$ cat config.mk
export PLATFORM = ihp-sg13g2
export DESIGN_NAME = phase_accumulator
export DESIGN_NICKNAME = d
export VERILOG_FILES = /design/src/rtl/phase_accumulator_pkg.sv /design/src/rtl/cla_32.sv /design/src/rtl/phase_accumulator_lfsr.sv /design/src/rtl/phase_accumulator.sv
export SDC_FILE = /design/constraint.sdc
export NUM_CORES = 1
export LEC_CHECK = 0
export BUFFER_PORTS_ARGS = -buffer_cell sg13g2_buf_4
export CORE_ASPECT_RATIO = 0.7
export CORE_MARGIN = 25
export CORE_UTILIZATION = 35
export DETAILED_ROUTE_END_ITERATION = 8
export HOLD_SLACK_MARGIN = 0.02
export PLACE_DENSITY = 0.53
export RECOVER_POWER = 25
export SLEW_MARGIN = 10
export SYNTH_ARGS = -nofsm -noshare
export SYNTH_HDL_FRONTEND = slang
export SYNTH_HIERARCHICAL = 1
export SYNTH_SLANG_ARGS = --single-unit
$ cat constraint.sdc
create_clock -name i_clk -period 6.6 [get_ports i_clk]
set_input_delay 0.66 -clock i_clk [delete_from_list [all_inputs] [get_ports i_clk]]
set_output_delay 0.66 -clock i_clk [all_outputs]
set_load 0.01 [all_outputs]
$ cat src/rtl/phase_accumulator_pkg.sv
// ---------------------------------------------------------------------------
// phase_accumulator_pkg
// Shared definitions for the DDS phase accumulator slice:
//   - PHASE_W        accumulator width (32)
//   - state_t        handshake FSM encodings (IDLE / RUN / STALL)
//   - LFSR_SEED      dither LFSR reset value
//   - LFSR_TAPS      Galois feedback mask for x^16+x^14+x^13+x^11+1
//   - lfsr_next()    one Galois LFSR advance
// ---------------------------------------------------------------------------
package phase_accumulator_pkg;

   localparam int PHASE_W = 32;

   typedef enum logic [1:0] {
      ST_IDLE  = 2'b00,
      ST_RUN   = 2'b01,
      ST_STALL = 2'b10
   } state_t;

   localparam logic [15:0] LFSR_SEED = 16'hACE1;
   // Right-shifting Galois form: bits 15,13,12,10 map to x^16,x^14,x^13,x^11.
   localparam logic [15:0] LFSR_TAPS = 16'hB400;

   function automatic logic [15:0] lfsr_next(input logic [15:0] cur);
      logic [15:0] fb;
      fb = cur[0] ? LFSR_TAPS : 16'h0000;
      return {1'b0, cur[15:1]} ^ fb;
   endfunction

endpackage

$ cat src/rtl/cla_32.sv
// ---------------------------------------------------------------------------
// cla_32
// 32-bit carry-lookahead adder: 4-bit lookahead groups, group carries chained.
// Ports:
//   i_a, i_b  in  32  addends
//   i_c       in  1   carry in
//   o_s       out 32  sum (mod 2^32)
//   o_c       out 1   carry out of bit 31
// ---------------------------------------------------------------------------
module cla_32 (
   input  logic [31:0] i_a,
   input  logic [31:0] i_b,
   input  logic        i_c,
   output logic [31:0] o_s,
   output logic        o_c
);

   logic [31:0] g_s;
   logic [31:0] p_s;
   logic [31:0] c_s;
   logic        co_s;

   assign g_s = i_a & i_b;
   assign p_s = i_a ^ i_b;

   // Carry generation: full lookahead inside each nibble, group G/P between nibbles.
   always_comb begin
      logic       carry_v;
      logic [3:0] g_v;
      logic [3:0] p_v;
      c_s     = 32'h0000_0000;
      carry_v = i_c;
      g_v     = 4'h0;
      p_v     = 4'h0;
      for (int k = 0; k < 8; k++) begin
         g_v = g_s[4*k +: 4];
         p_v = p_s[4*k +: 4];
         c_s[4*k]   = carry_v;
         c_s[4*k+1] = g_v[0] | (p_v[0] & carry_v);
         c_s[4*k+2] = g_v[1] | (p_v[1] & g_v[0]) | (p_v[1] & p_v[0] & carry_v);
         c_s[4*k+3] = g_v[2] | (p_v[2] & g_v[1]) | (p_v[2] & p_v[1] & g_v[0])
                    | (p_v[2] & p_v[1] & p_v[0] & carry_v);
         carry_v    = g_v[3] | (p_v[3] & g_v[2]) | (p_v[3] & p_v[2] & g_v[1])
                    | (p_v[3] & p_v[2] & p_v[1] & g_v[0]) | ((&p_v) & carry_v);
      end
      co_s = carry_v;
   end

   assign o_s = p_s ^ c_s;
   assign o_c = co_s;

endmodule

$ cat src/rtl/phase_accumulator_lfsr.sv
// ---------------------------------------------------------------------------
// phase_lfsr
// 16-bit Galois LFSR (x^16+x^14+x^13+x^11+1) used as phase dither source.
// Ports:
//   i_clk    in  1   clock, rising edge
//   i_rst    in  1   asynchronous active-high reset (loads LFSR_SEED)
//   i_adv    in  1   advance one step this cycle
//   o_state  out 16  current LFSR contents
// ---------------------------------------------------------------------------
module phase_lfsr
   import phase_accumulator_pkg::*;
(
   input  logic        i_clk,
   input  logic        i_rst,
   input  logic        i_adv,
   output logic [15:0] o_state
);

   logic [15:0] state_r;

   // LFSR register: moves only when the accumulator steps.
   always_ff @(posedge i_clk or posedge i_rst) begin
      if (i_rst) begin
         state_r <= LFSR_SEED;
      end else if (i_adv) begin
         state_r <= lfsr_next(state_r);
      end else begin
         state_r <= state_r;
      end
   end

   assign o_state = state_r;

endmodule

$ cat src/rtl/phase_accumulator.sv
// ---------------------------------------------------------------------------
// phase_accumulator
// DDS phase accumulator feeding the sin/cos stage. A 32-bit accumulator adds
// the active tuning word each step (via cla_32); the pre-add phase, truncated
// to OUT_W bits, leaves through a valid/ready handshake. Tuning words are
// double-buffered (pending -> active) so the phase never jumps.
// Optional build macro: PHASE_DITHER_EN adds LFSR dither ahead of truncation.
// Parameters:
//   OUT_W        output phase width, 8..16 (default 12)
// Ports:
//   i_clk        in   1      clock, rising edge
//   i_rst        in   1      asynchronous active-high reset
//   i_en         in   1      run enable
//   i_sync       in   1      phase reset: clear accumulator, flush output
//   i_ftw        in   32     new tuning word
//   i_ftw_valid  in   1      tuning word offer
//   o_ftw_ready  out  1      pending buffer empty
//   o_phase      out  OUT_W  phase sample
//   o_wrap       out  1      this sample's step overflowed 2^32
//   o_valid      out  1      o_phase/o_wrap valid
//   i_ready      in   1      downstream accepts sample
// ---------------------------------------------------------------------------
module phase_accumulator
   import phase_accumulator_pkg::*;
#(
   parameter int OUT_W = 12
)(
   input  logic             i_clk,
   input  logic             i_rst,
   input  logic             i_en,
   input  logic             i_sync,
   input  logic [31:0]      i_ftw,
   input  logic             i_ftw_valid,
   output logic             o_ftw_ready,
   output logic [OUT_W-1:0] o_phase,
   output logic             o_wrap,
   output logic             o_valid,
   input  logic             i_ready
);

   logic [PHASE_W-1:0] acc_r;
   logic [PHASE_W-1:0] ftw_act_r;
   logic [PHASE_W-1:0] ftw_pend_r;
   logic               ftw_ready_r;   // high = pending buffer empty
   logic [OUT_W-1:0]   phase_r;
   logic               wrap_r;
   logic               valid_r;
   state_t             state_r;
   state_t             state_nx_s;

   logic               step_s;
   logic               ftw_take_s;
   logic [PHASE_W-1:0] acc_sum_s;
   logic               acc_co_s;
   logic [PHASE_W-1:0] phase_src_s;

   assign step_s     = i_en && (!valid_r || i_ready) && !i_sync;
   assign ftw_take_s = i_ftw_valid && ftw_ready_r;

   cla_32 u_acc_add (
      .i_a (acc_r),
      .i_b (ftw_act_r),
      .i_c (1'b0),
      .o_s (acc_sum_s),
      .o_c (acc_co_s)
   );

`ifdef PHASE_DITHER_EN
   logic [15:0]        lfsr_s;
   logic [PHASE_W-1:0] dith_add_s;
   logic [PHASE_W-1:0] dith_sum_s;
   logic               dith_co_s;
   logic               dith_unused_s;

   phase_lfsr u_lfsr (
      .i_clk   (i_clk),
      .i_rst   (i_rst),
      .i_adv   (step_s),
      .o_state (lfsr_s)
   );

   // Dither spans just below the output LSB so it only ever rounds by one code.
   assign dith_add_s = PHASE_W'(lfsr_s) << (16 - OUT_W);

   cla_32 u_dith_add (
      .i_a (acc_r),
      .i_b (dith_add_s),
      .i_c (1'b0),
      .o_s (dith_sum_s),
      .o_c (dith_co_s)
   );

   // Truncated bits and the dither carry are deliberately discarded.
   assign dith_unused_s = ^{dith_co_s, dith_sum_s[PHASE_W-OUT_W-1:0]};
   assign phase_src_s   = dith_sum_s;
`else
   assign phase_src_s = acc_r;
`endif

   // Handshake FSM state register.
   always_ff @(posedge i_clk or posedge i_rst) begin
      if (i_rst) begin
         state_r <= ST_IDLE;
      end else begin
         state_r <= state_nx_s;
      end
   end

   // Handshake FSM next state; sync overrides everything.
   always_comb begin
      state_nx_s = state_r;
      if (i_sync) begin
         state_nx_s = ST_IDLE;
      end else begin
         case (state_r)
            ST_IDLE: begin
               if (step_s) state_nx_s = ST_RUN;
               else        state_nx_s = ST_IDLE;
            end
            ST_RUN, ST_STALL: begin
               if (!i_ready)  state_nx_s = ST_STALL;
               else if (i_en) state_nx_s = ST_RUN;
               else           state_nx_s = ST_IDLE;
            end
            default: state_nx_s = ST_IDLE;
         endcase
      end
   end

   // Accumulator, output sample and tuning-word double buffer.
   always_ff @(posedge i_clk or posedge i_rst) begin
      if (i_rst) begin
         acc_r       <= 32'h0000_0000;
         ftw_act_r   <= 32'h0000_0000;
         ftw_pend_r  <= 32'h0000_0000;
         ftw_ready_r <= 1'b1;
         phase_r     <= {OUT_W{1'b0}};
         wrap_r      <= 1'b0;
         valid_r     <= 1'b0;
      end else begin
         valid_r <= (state_nx_s != ST_IDLE);
         if (i_sync) begin
            acc_r   <= 32'h0000_0000;
            phase_r <= {OUT_W{1'b0}};
            wrap_r  <= 1'b0;
            if (!ftw_ready_r) begin
               ftw_act_r   <= ftw_pend_r;
               ftw_ready_r <= 1'b1;
            end else if (i_ftw_valid) begin
               ftw_pend_r  <= i_ftw;
               ftw_ready_r <= 1'b0;
            end else begin
               ftw_ready_r <= ftw_ready_r;
            end
         end else begin
            if (step_s) begin
               phase_r <= phase_src_s[PHASE_W-1 -: OUT_W];
               acc_r   <= acc_sum_s;
               wrap_r  <= acc_co_s;
            end else begin
               phase_r <= phase_r;
            end
            // The step still used the old word; the pending one takes over after it.
            if (step_s && !ftw_ready_r) begin
               ftw_act_r   <= ftw_pend_r;
               ftw_ready_r <= 1'b1;
            end else if (ftw_take_s) begin
               ftw_pend_r  <= i_ftw;
               ftw_ready_r <= 1'b0;
            end else begin
               ftw_ready_r <= ftw_ready_r;
            end
         end
      end
   end

   assign o_ftw_ready = ftw_ready_r;
   assign o_phase     = phase_r;
   assign o_wrap      = wrap_r;
   assign o_valid     = valid_r;

endmodule
==> results, run 1 <==
- The clock sink count is 113.
- Each instance of the synthesized netlist takes up on average 17.7 um2.
- The transition time at the pin with the least slew margin is 441 ps.
- The routed design could run at a clock period as short as 2240 ps.
- STA classifies the critical path startpoint as a flip-flop.
- The worst-case register-to-register setup slack is 4360 ps.
- The distinct cell type count of the synthesized netlist is 33.
- The number of global-route vias before repair is 5239.
- The max-fanout violation count came to 1.
- The setup TNS after final layout is 0 ps.
- The violation count after the first detailed-route iteration is 186.
- Entering global routing, the biggest net connects 17 pins.
- The overall die width is 265 um.
- IR analysis of the VDD net gives a maximum drop of 2.44 mV.
- The data required time at the worst endpoint is 6830 ps.
- The first-pass GRT wire length is 34600 um.
- In this run the biggest area consumer among cell types represents 48.9% of the synthesized area.
- The final layout contains routed wiring with a total length of 21500 um.
- The worst reg-to-reg path cell count is 13.
- Buffers added to address setup during post-CTS repair amount to 0.
- The total area inside the core boundary comes to 0.0316 mm2.
- The number of gates resized after cts is 0.
- By area the synthesized netlist is led by dfrbpq_1 (49%), mux2_1 (10%), o21ai_1 (6.3%).
- The number of endpoints failing setup at the final stage is 0.
- The reported max-cap violation count is 0.
- The number of antenna cells inserted is 0.
- The post-route clock skew is 14.8 ps.
- The final layout net count is 820.
- The y dimension of the die is 201 um.
- The startpoint of the tightest hold check path is o_phase[4].
- Headroom to the max-slew limit came out at 82.4%.
- At the end of routability-driven placement, the weighted congestion stood at 0.493.
- The detailed placement HPWL is 15900 um.
- The flop and latch count out of synthesis is 113.
- The number of slew-limit violations in the final report is 0.
- The detailed-route vias per instance is 6.31.
- The number of H-tree levels is 5.
- The power density normalized to cell area is 241 mW/mm2.
- The leading area contributor after synthesis is dfrbpq_1.
- In this run the worst path has a maximum fanout of 7.
- Before CTS, the worst setup slack after placement is 4410 ps.
- TritonCTS built the clock tree.
- The final reports fail on max-fanout violations.
- The kind of end point of the critical path is a flip-flop.
- The startpoint identified for the worst register-to-register timing path is acc_r[12].
- The die outline area is 0.0532 mm2.
- The count of endpoints failing hold in the final timing report was 0.
- The initial utilization of the core area, before any placement, comes to 35.8%.
- After synthesis, flip-flops and latches occupy 48.9% of the total area.
- Across every metal layer, demand over resource in global routing totals 5.53%.
- The later-pin clock latency in the skew report is 370 ps.
- The final worst slack is 4360 ps.
- The largest buffer count on any clock path is 3.
- The fraction of final layout cells with drive strength greater than 1 is 13.0%.
- The worst hold path passes through 2 cells.
- The quantity of I/O buffers inserted on ports is 52.
- Counting every instance in the synthesized netlist gives 640.
- The run finished, with violations left.
- In the routed design, unresolved DRC markers number 0.
- The library cell used most frequently in the layout, excluding fill and tap cells, is dfrbpq_1.
- In the layout the commonest cells are dfrbpq_1 (113), o21ai_1 (79), buf_1 (70).
- After detailed routing, the average wire length per cell comes to 27.0 um.
- The cell at the root of the clock tree is buf_8.
- The classification of the worst setup path is flip-flop to flip-flop.
- From synthesis to final layout, the design area changed by 21.7%.
- The first detailed-routing pass ran for 4 iterations.
- The clock transition at the registers of the reported paths is 20 ps.
- 53 I/O pins were placed.
- The reg-to-reg critical path endpoint is acc_r[30].
- The path with the worst hold slack has its endpoint at o_phase[4].
- The cell area after technology mapping is 0.0113 mm2.
- After clock tree synthesis, the flow added hold-fix buffers numbering 0.
- The portion of the clock cycle consumed by the worst path in the final layout is 33.9%.
- The total of warnings raised by yosys is 4.
- In the synthesized netlist the dominant register cell turns out to be dfrbpq_1.
- The count of nets left with antenna violations once routing finished came out at 0.
- Across all layers, the routed design uses 5015 vias.
- The number of clock buffers added by TritonCTS is 49.
- The worst hold path belongs to the class flip-flop to flip-flop.
- Static timing analysis puts the maximum clock frequency at 0.447 GHz.
- The data arrival at the endpoint of the critical path is 2460 ps.
- The leakage power figure is 1210 nW.
- The initial antenna violation count is 0.
- Setup repair after global routing left no endpoint under its margin.
- Summed over all layers, the global routing overflow is 0.
- The inserted tap cell count is 0.
- The floorplan has 39 rows.
-- worst max path at each step --
stage,start,end,slack (ps),cells after the start
6_report,acc_r[12],acc_r[30],4360,13
5_1_grt,acc_r[12],acc_r[30],4160,13
3_5_place_dp,acc_r[12],acc_r[30],4410,13
2_1_floorplan,i_rst,acc_r[0],3790,1
3_3_place_gp,acc_r[12],acc_r[30],4460,13
4_1_cts,acc_r[12],acc_r[30],4360,13
-- area by class of cell --
type	instances	area, um2
flip-flops and latches	113	5540
inverters	17	92.5
multi-input cells	476	5290
fillers	1874	17800
repair buffers	121	1250
clock buffers	49	1500
clock inverters	15	81.6
tie cells	4	29.0
-- state kept, by name, indices dropped and copies added (netlist names) --
| name | count |
|---|---|
| o_phase | 12 |
| o_wrap | 1 |
| acc_r | 32 |
| state_r | 2 |
| o_ftw_ready | 1 |
| o_valid | 1 |
| ftw_act_r | 32 |
| ftw_pend_r | 32 |
-- where the power goes --
part / internal, W / switching (W) / total (W)
Combinational: 0.000438 / 0.000407 / 0.000845
Clock: 0.000724 / 0.000284 / 0.00101
Sequential: 0.00128 / 0.000191 / 0.00147
-- critical path, cell delays in order (launching register included) --
cell and delay, ps:
dfrbpq_1 190, buf_1 140, and3_1 110, o21ai_1 90
a21oi_1 110, nand3b_1 130, a221oi_1 280, o21ai_1 290
o21ai_1 280, nor2_1 80, o21ai_1 110, xnor2_1 110
nand3_1 90, a21oi_1 80
-- per-layer routing --
metal	vias up	track usage (%)	wire (um)
Metal1	2648	-	-
Metal2	2294	13.3	11400
Metal3	71	9.15	9810
Metal4	2	0.0581	267
Metal5	-	0	1
-- stage by stage --
stage                     total power [W]  hold slack [ps]  instances  util [%]  area (um2)
after floorplan                   0.00212              297        643         -       11400
after global placement            0.00229              308        731      38.6       12200
after detailed placement          0.00231              306        731      38.6       12200
after CTS                         0.00334              308        795      43.6       13800
after global routing              0.00350              321        795      43.6       13800
final                             0.00332              310        795      43.6       13800
-- synth_stat cells (all sizes together), types with 9 or more instances --
library cell	number
dfrbpq	113
o21ai	79
a21oi	65
mux2	64
nand3	53
xnor2	44
nor2	37
nand2	35
buf	33
xor2	20
inv	17
a21o	15
nor3	14
a221oi	9
or2	9
-- kinds of logic after synthesis --
logic type	after synthesis	synth area share, %
mux	64	10.2
other cells	1	0.0641
compound gates	175	15.1
buf+inv	50	4.24
simple gates	173	13.3
xor+xnor	64	8.20
flops	113	48.9
No activity file was read; power rests on OpenSTA's default activity.
==> inputs of run 2 (changes only) <==
==> constraint.sdc (replaced) <==
create_clock -name i_clk -period 2.2 [get_ports i_clk]
set_input_delay 0.22 -clock i_clk [delete_from_list [all_inputs] [get_ports i_clk]]
set_output_delay 0.22 -clock i_clk [all_outputs]
set_load 0.01 [all_outputs]
==> run 2 against run 1 <==
The flow still finishes with violations (max-fanout violations). Register-to-register slack got worse by 4200 ps. Count of clock-buffer cells in the layout did not move. Power rose to 3.0 times the previous value. Maximum frequency rose by 11%. Highest routed layer unchanged.
==> results, run 2 (synthesis results as in run 1) <==
- The utilization after layout came to 44.6% (was 43.6%).
- The number of slew-limit violations in the final report came to 0 (unchanged).
- The detailed-routing wirelength on Metal2 was 11400 um (about the same).
- The detailed-route vias per instance is 6.30 (was 6.31).
- The overall power of the completed layout is 0.0100 W (was 0.00332 W).
- The area of the multi-input gates is 0.00531 mm2 (was 0.00529 mm2).
- The aggregate routed wire length came to 22000 um (was 21500 um).
- The clock transition at the registers of the reported paths is 20 ps (about the same).
- The largest voltage drop on the vdd net was 13.1 mV (was 2.44 mV).
- The initial antenna violation count came to 0 (unchanged).
- The data arrival at the endpoint of the critical path was 2250 ps (was 2460 ps).
- The detailed-route via count is 5151 (was 5015).
- The y dimension of the die came to 201 um (unchanged).
- The number of endpoints failing setup at the final stage was 0 (unchanged).
- The violation count after the first detailed-route iteration is 230 (was 186).
- The final worst slack is 179 ps (was 4360 ps).
- The combinational power share came to 25.8% (was 25.4%).
- The cell at the root of the clock tree is buf_8 (unchanged).
- The overall die width is 265 um (unchanged).
- The class of the most critical hold timing path is input port to flip-flop (was flip-flop to flip-flop).
- The max-fanout violation count came to 1 (unchanged).
- The maximum clock frequency is 0.495 GHz (was 0.447 GHz).
- The inserted tap cell count was 0 (unchanged).
- The post-route clock skew is 8.93 ps (was 14.8 ps).
- The largest buffer count on any clock path came to 3 (unchanged).
- Run status: finished, violations left (unchanged).
- The detailed placement HPWL came to 16500 um (was 15900 um).
- The count of endpoints failing hold in the final timing report was 0 (unchanged).
- The CTS tree is built (unchanged).
- The area used by sequential logic in the layout is 0.00554 mm2 (unchanged).
- The DRC violation count after routing is 0 (unchanged).
- Failing checks: max-fanout violations (unchanged).
- The count of nets left with antenna violations after detail routing is 0 (unchanged).
- The highest layer used for signal routing was Metal5 (unchanged).
- The post-placement setup slack came to 146 ps (was 4410 ps).
- Largest registers: acc_r: 32 flops, ftw_act_r: 32 flops, ftw_pend_r: 32 flops (unchanged).
- The max-slew headroom at the worst pin is 86.1% (was 82.4%).
- The number of CTS-inserted buffers was 49 (unchanged).
- The final layout net count is 842 (was 820).
- The internal power contribution was 0.00737 W (was 0.00244 W).
- The fraction of final layout cells with drive strength greater than 1 is 14.0% (was 13.0%).
- The routability congestion estimate from global placement came to 0.496 (was 0.493).
- The die outline area came to 0.0532 mm2 (unchanged).
- The portion of the clock cycle consumed by the worst path in the final layout came to 91.9% (was 33.9%).
- The overall overflow remaining after global route is 0 (unchanged).
- The switching power as a share of total power is 26.5% (about the same).
- The core area is 0.0316 mm2 (unchanged).
- The quantity of I/O buffers inserted on ports came to 52 (unchanged).
- The clock sink count is 113 (unchanged).
- The kind of end point of the critical path is a flip-flop (unchanged).
- The reported max-cap violation count is 0 (unchanged).
- The classification of the worst setup path is flip-flop to flip-flop (unchanged).
- The final critical delay including setup and external delays was 2020 ps (was 2240 ps).
- The most common cell after layout, fill and taps aside is dfrbpq_1 (unchanged).
- The top-level I/O count came to 53 (unchanged).
- The power density normalized to cell area was 711 mW/mm2 (was 241 mW/mm2).
- The starting utilization of the core area is 35.8% (unchanged).
- The largest net degree at the start of global routing is 17 (unchanged).
- The total length of routed Metal4 wires is 533 um (was 267 um).
- The net switching power was 0.00266 W (was 0.000882 W).
- The detailed-routed wire length on Metal3 is 10200 um (was 9810 um).
- The first-pass GRT wire length is 34900 um (was 34600 um).
- The total routing usage reported by global routing came to 5.63% (was 5.53%).
- The number of H-tree levels was 5 (unchanged).
- The row count was 39 (unchanged).
- The routed length per instance is 27.0 um (about the same).
- The later-pin clock latency in the skew report is 370 ps (about the same).
- The kind of launch point of the worst setup path was a flip-flop (unchanged).
- The fraction of power consumed by the clock network is 30.1% (was 30.3%).
- The number of antenna cells inserted is 0 (unchanged).
- The number of global-route vias before repair is 5349 (was 5239).
- The fill cell instance count of the final layout is 1840 (was 1874).
- The total iterations of the first detailed-routing run came to 4 (unchanged).
- The final hold slack came to 45.5 ps (was 310 ps).
- The leakage power figure is 1200 nW (was 1210 nW).
- The share of total power in sequential cells is 44.1% (was 44.2%).
- The data required time at the worst endpoint is 2430 ps (was 6830 ps).
- The layout-stage area growth over the synthesis result is 24.5% (was 21.7%).
- The maximum net fanout on the critical path is 8 (was 7).
- The setup TNS after final layout came to 0 ps (unchanged).
- Top library cells by usage in the layout, fill and taps aside: dfrbpq_1 (113), o21ai_1 (79), buf_1 (71) (was dfrbpq_1 (113), o21ai_1 (79), buf_1 (70)).
- The transition time at the pin with the least slew margin is 348 ps (was 441 ps).
-- run 2: cell types whose count changed in the layout (fill, tap and decap cells not counted), sizes merged --
cell | previous run | this run
dlygate4sd3 | 0 | 14
buf | 168 | 177
dlygate4sd2 | 2 | 1
-- run 2: worst max-delay path: stages (launching register included) --
cell and delay, ps:
dfrbpq_1 250, o21ai_1 130, a21o_1 140, a21oi_1 110
a221oi_1 230, a21o_1 160, o21ai_1 90, buf_1 100
o21ai_1 190, nor2_1 80, o21ai_1 110, xnor2_1 110
nand3_1 90, a21oi_1 80
-- run 2: per-layer routing --
metal | vias up | global-route usage [%]
Metal2 | 2352 | 13.1
Metal5 | - | 0
Metal3 | 107 | 9.59
Metal1 | 2690 | -
Metal4 | 2 | 0.166
-- run 2: power by group through the flow --
stage / logic, W / clock network (W) / registers [W]
after detailed placement: 0.00252 / 0 / 0.00445
final: 0.00259 / 0.00302 / 0.00442
after global routing: 0.00285 / 0.00316 / 0.00452
after global placement: 0.00248 / 0 / 0.00442
after floorplan: 0.00207 / 0 / 0.00428
after CTS: 0.00254 / 0.00305 / 0.00443
-- run 2: cell type report --
cell class | count | area share (%)
clock buffers | 49 | 10.7
clock inverters | 15 | 0.579
inverters | 17 | 0.656
multi-input cells | 476 | 37.6
flip-flops and latches | 113 | 39.3
tie cells | 4 | 0.206
repair buffers | 143 | 11.0
-- run 2: worst paths after layout --
path                       startpoint             end  slack [ps]  cells after the start
min reg2reg                o_phase[8]      o_phase[8]         310                      2
min in group asynchronous       i_rst  ftw_pend_r[16]         550                      3
max in group asynchronous       i_rst     o_phase[11]        1050                      5
min                          i_ftw[7]   ftw_pend_r[7]          50                      2
max                         acc_r[18]       acc_r[30]         180                     13
max reg2reg                 acc_r[18]       acc_r[30]         180                     13
-- run 2: repair_timing --
item | CTS | global route
endpoints found under the setup margin | 0 | 3
setup buffers | 0 | 4
hold endpoints to repair | 6 | 11
resized for setup | 0 | 2
hold buffers | 3 | 11
-- run 2: per-stage QoR --
step | cells | instance area (um2)
after floorplan | 643 | 11400
after global placement | 735 | 12300
after detailed placement | 735 | 12300
after CTS | 802 | 13900
after global routing | 817 | 14100
final | 817 | 14100
==> inputs of run 3 (changes only) <==
--- a/config.mk
+++ b/config.mk
@@ -11,10 +11,9 @@
 export CORE_UTILIZATION = 35
 export DETAILED_ROUTE_END_ITERATION = 8
 export HOLD_SLACK_MARGIN = 0.02
-export PLACE_DENSITY = 0.53
+export PLACE_DENSITY = 0.55
 export RECOVER_POWER = 25
-export SLEW_MARGIN = 10
+export SLEW_MARGIN = 20
 export SYNTH_ARGS = -nofsm -noshare
 export SYNTH_HDL_FRONTEND = slang
-export SYNTH_HIERARCHICAL = 1
 export SYNTH_SLANG_ARGS = --single-unit
==> constraint.sdc (replaced) <==
create_clock -name i_clk -period 1.8 [get_ports i_clk]
set_input_delay 0.18 -clock i_clk [delete_from_list [all_inputs] [get_ports i_clk]]
set_output_delay 0.18 -clock i_clk [all_outputs]
set_load 0.01 [all_outputs]
==> run 3 against run 2 <==
Sequential share of layout area decreased by 1.8 points. Clock skew barely moved. Flip-flop and latch count unchanged. The run ends with max-fanout violations, negative setup slack unresolved. Critical path depth up 2. Critical endpoint is now acc_r[23]. Synthesized cell count shrank 7.2%. Area after synthesis down 4.7%.
==> results, run 3 <==
- The number of antenna cells inserted is 0 (unchanged).
- The leakage power figure is 1070 nW (was 1200 nW).
- The top flip-flop cell by instance count after synthesis is dfrbpq_1 (unchanged).
- The layout-stage area growth over the synthesis result is 37.4% (was 24.5%).
- The internal power contribution came to 0.00861 W (was 0.00737 W).
- The sequential fraction of the synthesis area is 51.3% (was 48.9%).
- Area contributors post-synth: dfrbpq_1 (51%), mux2_1 (11%), xnor2_1 (4.3%) (was dfrbpq_1 (49%), mux2_1 (10%), o21ai_1 (6.3%)).
- The total routing usage reported by global routing came to 5.67% (was 5.63%).
- The row count is 38 (was 39).
- The core area is 0.0301 mm2 (was 0.0316 mm2).
- Largest registers: acc_r: 32 flops, ftw_act_r: 32 flops, ftw_pend_r: 32 flops (unchanged).
- The data arrival at the endpoint of the critical path is 2280 ps (was 2250 ps).
- The detailed-route vias per instance was 5.70 (was 6.30).
- The maximum clock frequency came to 0.491 GHz (was 0.495 GHz).
- The clock transition at the registers of the reported paths was 20 ps (about the same).
- The kind of launch point of the worst setup path is a flip-flop (unchanged).
- The net switching power is 0.00289 W (was 0.00266 W).
- The kind of end point of the critical path is a flip-flop (unchanged).
- The DRC violation count after routing is 0 (unchanged).
- The first-pass GRT wire length is 34600 um (was 34900 um).
- The max-slew headroom at the worst pin was 88.2% (was 86.1%).
- The final critical delay including setup and external delays came to 2040 ps (was 2020 ps).
- The area used by sequential logic in the layout was 0.00556 mm2 (was 0.00554 mm2).
- The distinct cell type count of the synthesized netlist is 35 (was 33).
- The reported max-cap violation count is 0 (unchanged).
- The max-fanout violation count was 1 (unchanged).
- The final worst slack is -236 ps (was 179 ps).
- The initial antenna violation count is 0 (unchanged).
- The fill cell instance count of the final layout is 1694 (was 1840).
- The largest buffer count on any clock path came to 3 (unchanged).
- The overall die width is 260 um (was 265 um).
- The violation count after the first detailed-route iteration came to 252 (was 230).
- The switching power as a share of total power is 25.1% (was 26.5%).
- The portion of the clock cycle consumed by the worst path in the final layout was 113% (was 91.9%).
- The clock sink count is 113 (unchanged).
- The most instantiated library cell after synthesis is dfrbpq_1 (unchanged).
- The classification of the worst setup path is flip-flop to flip-flop (unchanged).
- The detailed placement HPWL is 15400 um (was 16500 um).
- The most common cell after layout, fill and taps aside was buf_1 (was dfrbpq_1).
- Failing checks: max-fanout violations, negative setup slack (was max-fanout violations).
- The top-level I/O count is 53 (unchanged).
- The count of endpoints failing hold in the final timing report came to 0 (unchanged).
- The quantity of I/O buffers inserted on ports was 52 (unchanged).
- The largest voltage drop on the vdd net is 13.0 mV (was 13.1 mV).
- The cell at the root of the clock tree is buf_8 (unchanged).
- The fraction of final layout cells with drive strength greater than 1 is 20.2% (was 14.0%).
- The data required time at the worst endpoint was 2040 ps (was 2430 ps).
- The leading area contributor after synthesis is dfrbpq_1 (unchanged).
- The number of global-route vias before repair is 5412 (was 5349).
- The total iterations of the first detailed-routing run is 4 (unchanged).
- Top library cells by usage in the layout, fill and taps aside: buf_1 (158), dfrbpq_1 (102), mux2_1 (66) (was dfrbpq_1 (113), o21ai_1 (79), buf_1 (71)).
- The area of the multi-input gates came to 0.00493 mm2 (was 0.00531 mm2).
- The routed length per instance is 24.2 um (was 27.0 um).
- The maximum net fanout on the critical path is 4 (was 8).
- The count of mapped cells out of synthesis is 594 (was 640).
- The die outline area is 0.0512 mm2 (was 0.0532 mm2).
- The utilization after layout is 49.4% (was 44.6%).
- Synthesis produced a netlist with a net count of 632.
- The largest net degree at the start of global routing is 17 (unchanged).
- The CTS tree is built (unchanged).
- The inserted tap cell count is 0 (unchanged).
- Setup repair after global routing could not meet its margin everywhere.
- The category of cells accounting for the largest share of critical-path delay is simple AND/OR/NAND/NOR gates (was compound AO/OA/AOI/OAI gates).
- The final layout net count is 910 (was 842).
- Run status: finished, violations left (unchanged).
- The area after detailed placement came to 0.0122 mm2 (was 0.0123 mm2).
- The peak per-stage delay on the critical path was 200 ps (was 250 ps).
- The fraction of power consumed by the clock network is 32.4% (was 30.1%).
- The flop and latch count out of synthesis is 113 (unchanged).
- The number of endpoints failing setup at the final stage is 17 (was 0).
- The y dimension of the die is 197 um (was 201 um).
- The number of slew-limit violations in the final report is 0 (unchanged).
- The total buffers and inverters traversed by the critical path is 3 (was 1).
- The detailed-route via count is 5045 (was 5151).
- The post-route clock skew is 9.17 ps (was 8.93 ps).
- The class of the most critical hold timing path is input port to flip-flop (unchanged).
- The slowest stage cell on the critical path is dfrbpq_2 (was dfrbpq_1).
- The aggregate routed wire length was 21400 um (was 22000 um).
- The total of warnings raised by yosys came to 1 (was 4).
- The power density normalized to cell area was 775 mW/mm2 (was 711 mW/mm2).
- The mean area per synthesized cell was 18.2 um2 (was 17.7 um2).
- The routability congestion estimate from global placement is 0.483 (was 0.496).
- The number of H-tree levels is 5 (unchanged).
- The overall overflow remaining after global route is 0 (unchanged).
- Most frequent cells after synthesis: dfrbpq_1 (113), mux2_1 (66), nor2_1 (63) (was dfrbpq_1 (113), o21ai_1 (79), mux2_1 (64)).
- The share of total power in sequential cells was 41.3% (was 44.1%).
- The later-pin clock latency in the skew report is 370 ps (about the same).
- The count of nets left with antenna violations after detail routing is 0 (unchanged).
- The starting utilization of the core area is 35.9% (was 35.8%).
- The cell area after technology mapping is 0.0108 mm2 (was 0.0113 mm2).
- Sequence of cells on the critical path: xor2_1, and4_1, a221oi_1, buf_2, or3_2, buf_1, buf_8, a21oi_2, o21ai_1, and2_2, a221oi_1, nor3_2, xor2_1, or3_1, a21oi_1 (was o21ai_1, a21o_1, a21oi_1, a221oi_1, a21o_1, o21ai_1, buf_1, o21ai_1, nor2_1, o21ai_1, xnor2_1, nand3_1, a21oi_1).
- The number of CTS-inserted buffers is 49 (unchanged).
- The portion of synthesized cell area occupied by the leading cell type is 51.3% (was 48.9%).
- The transition time at the pin with the least slew margin is 296 ps (was 348 ps).
- The total non-filler cell area in the finished layout was 0.0148 mm2 (was 0.0141 mm2).
- The combinational power share is 26.3% (was 25.8%).
## run 3: repair_timing
item,CTS,global route
setup buffers,38,15
endpoints found under the hold margin,34,0
endpoints found under the setup margin,17,22
resized for setup,23,34
pin swaps,35,41
hold buffers,34,0
## run 3: final timing paths
path | slack (ps) | start | end | cells past startpoint
worst max-delay path | -240 | ftw_act_r[4] | acc_r[23] | 15
worst min-delay path | 80 | i_sync | o_ftw_ready | 3
worst max register to register | -240 | ftw_act_r[4] | acc_r[23] | 15
worst min register to register | 300 | o_phase[10] | o_phase[10] | 2
max in group asynchronous | 800 | i_rst | ftw_act_r[17] | 5
min in group asynchronous | 520 | i_rst | ftw_pend_r[23] | 3
## run 3: logic make-up (layout without fill, tap and decap cells)
logic type,after synthesis,in the layout,synth area share (%)
AO/OA/AOI/OAI,98,98,9.12
XOR/XNOR,48,48,6.45
buffers and inverters,56,347,4.64
flip-flops,113,113,51.3
multiplexers,67,67,11.3
AND/OR/NAND/NOR,212,212,17.3
## run 3: worst min-delay path: cells and delay by family
family | cells | cell delay, ps
simple gates | 1 | 90
buf+inv | 1 | 80
compound gates | 1 | 60
## run 3: final cells by class
class | instances | area share (%)
multi-input cells | 425 | 33.2
clock buffers | 49 | 10.1
inverters | 17 | 0.624
flip-flops and latches | 113 | 37.4
clock inverters | 15 | 0.550
repair buffers | 266 | 18.0
## run 3: power groups by stage
stage                     sequential, W  combinational, W  clock (W)
after floorplan                 0.00468           0.00192          0
after global placement          0.00474           0.00255          0
after detailed placement        0.00476           0.00261          0
after CTS                       0.00476           0.00289    0.00375
after global routing            0.00484           0.00334    0.00389
final                           0.00475           0.00302    0.00373
## run 3: stage by stage
step | total power [W] | hold WS, ps | setup WS, ps | setup TNS, ps | cells
2_1_floorplan | 0.00659 | 245 | -96.2 | -291 | 594
3_3_place_gp | 0.00729 | 297 | -206 | -2250 | 747
3_5_place_dp | 0.00737 | 299 | -274 | -3030 | 747
4_1_cts | 0.0114 | 53.0 | -236 | -1560 | 882
5_1_grt | 0.0121 | 85.3 | -352 | -4720 | 885
6_report | 0.0115 | 81.6 | -236 | -1970 | 885
## run 3: per-layer routing
layer	track usage, %	vias to the layer above	wire, um
Metal3	9.53	67	9740
Metal4	0	2	277
Metal5	0	-	1
Metal1	-	2694	-
Metal2	13.6	2282	11400
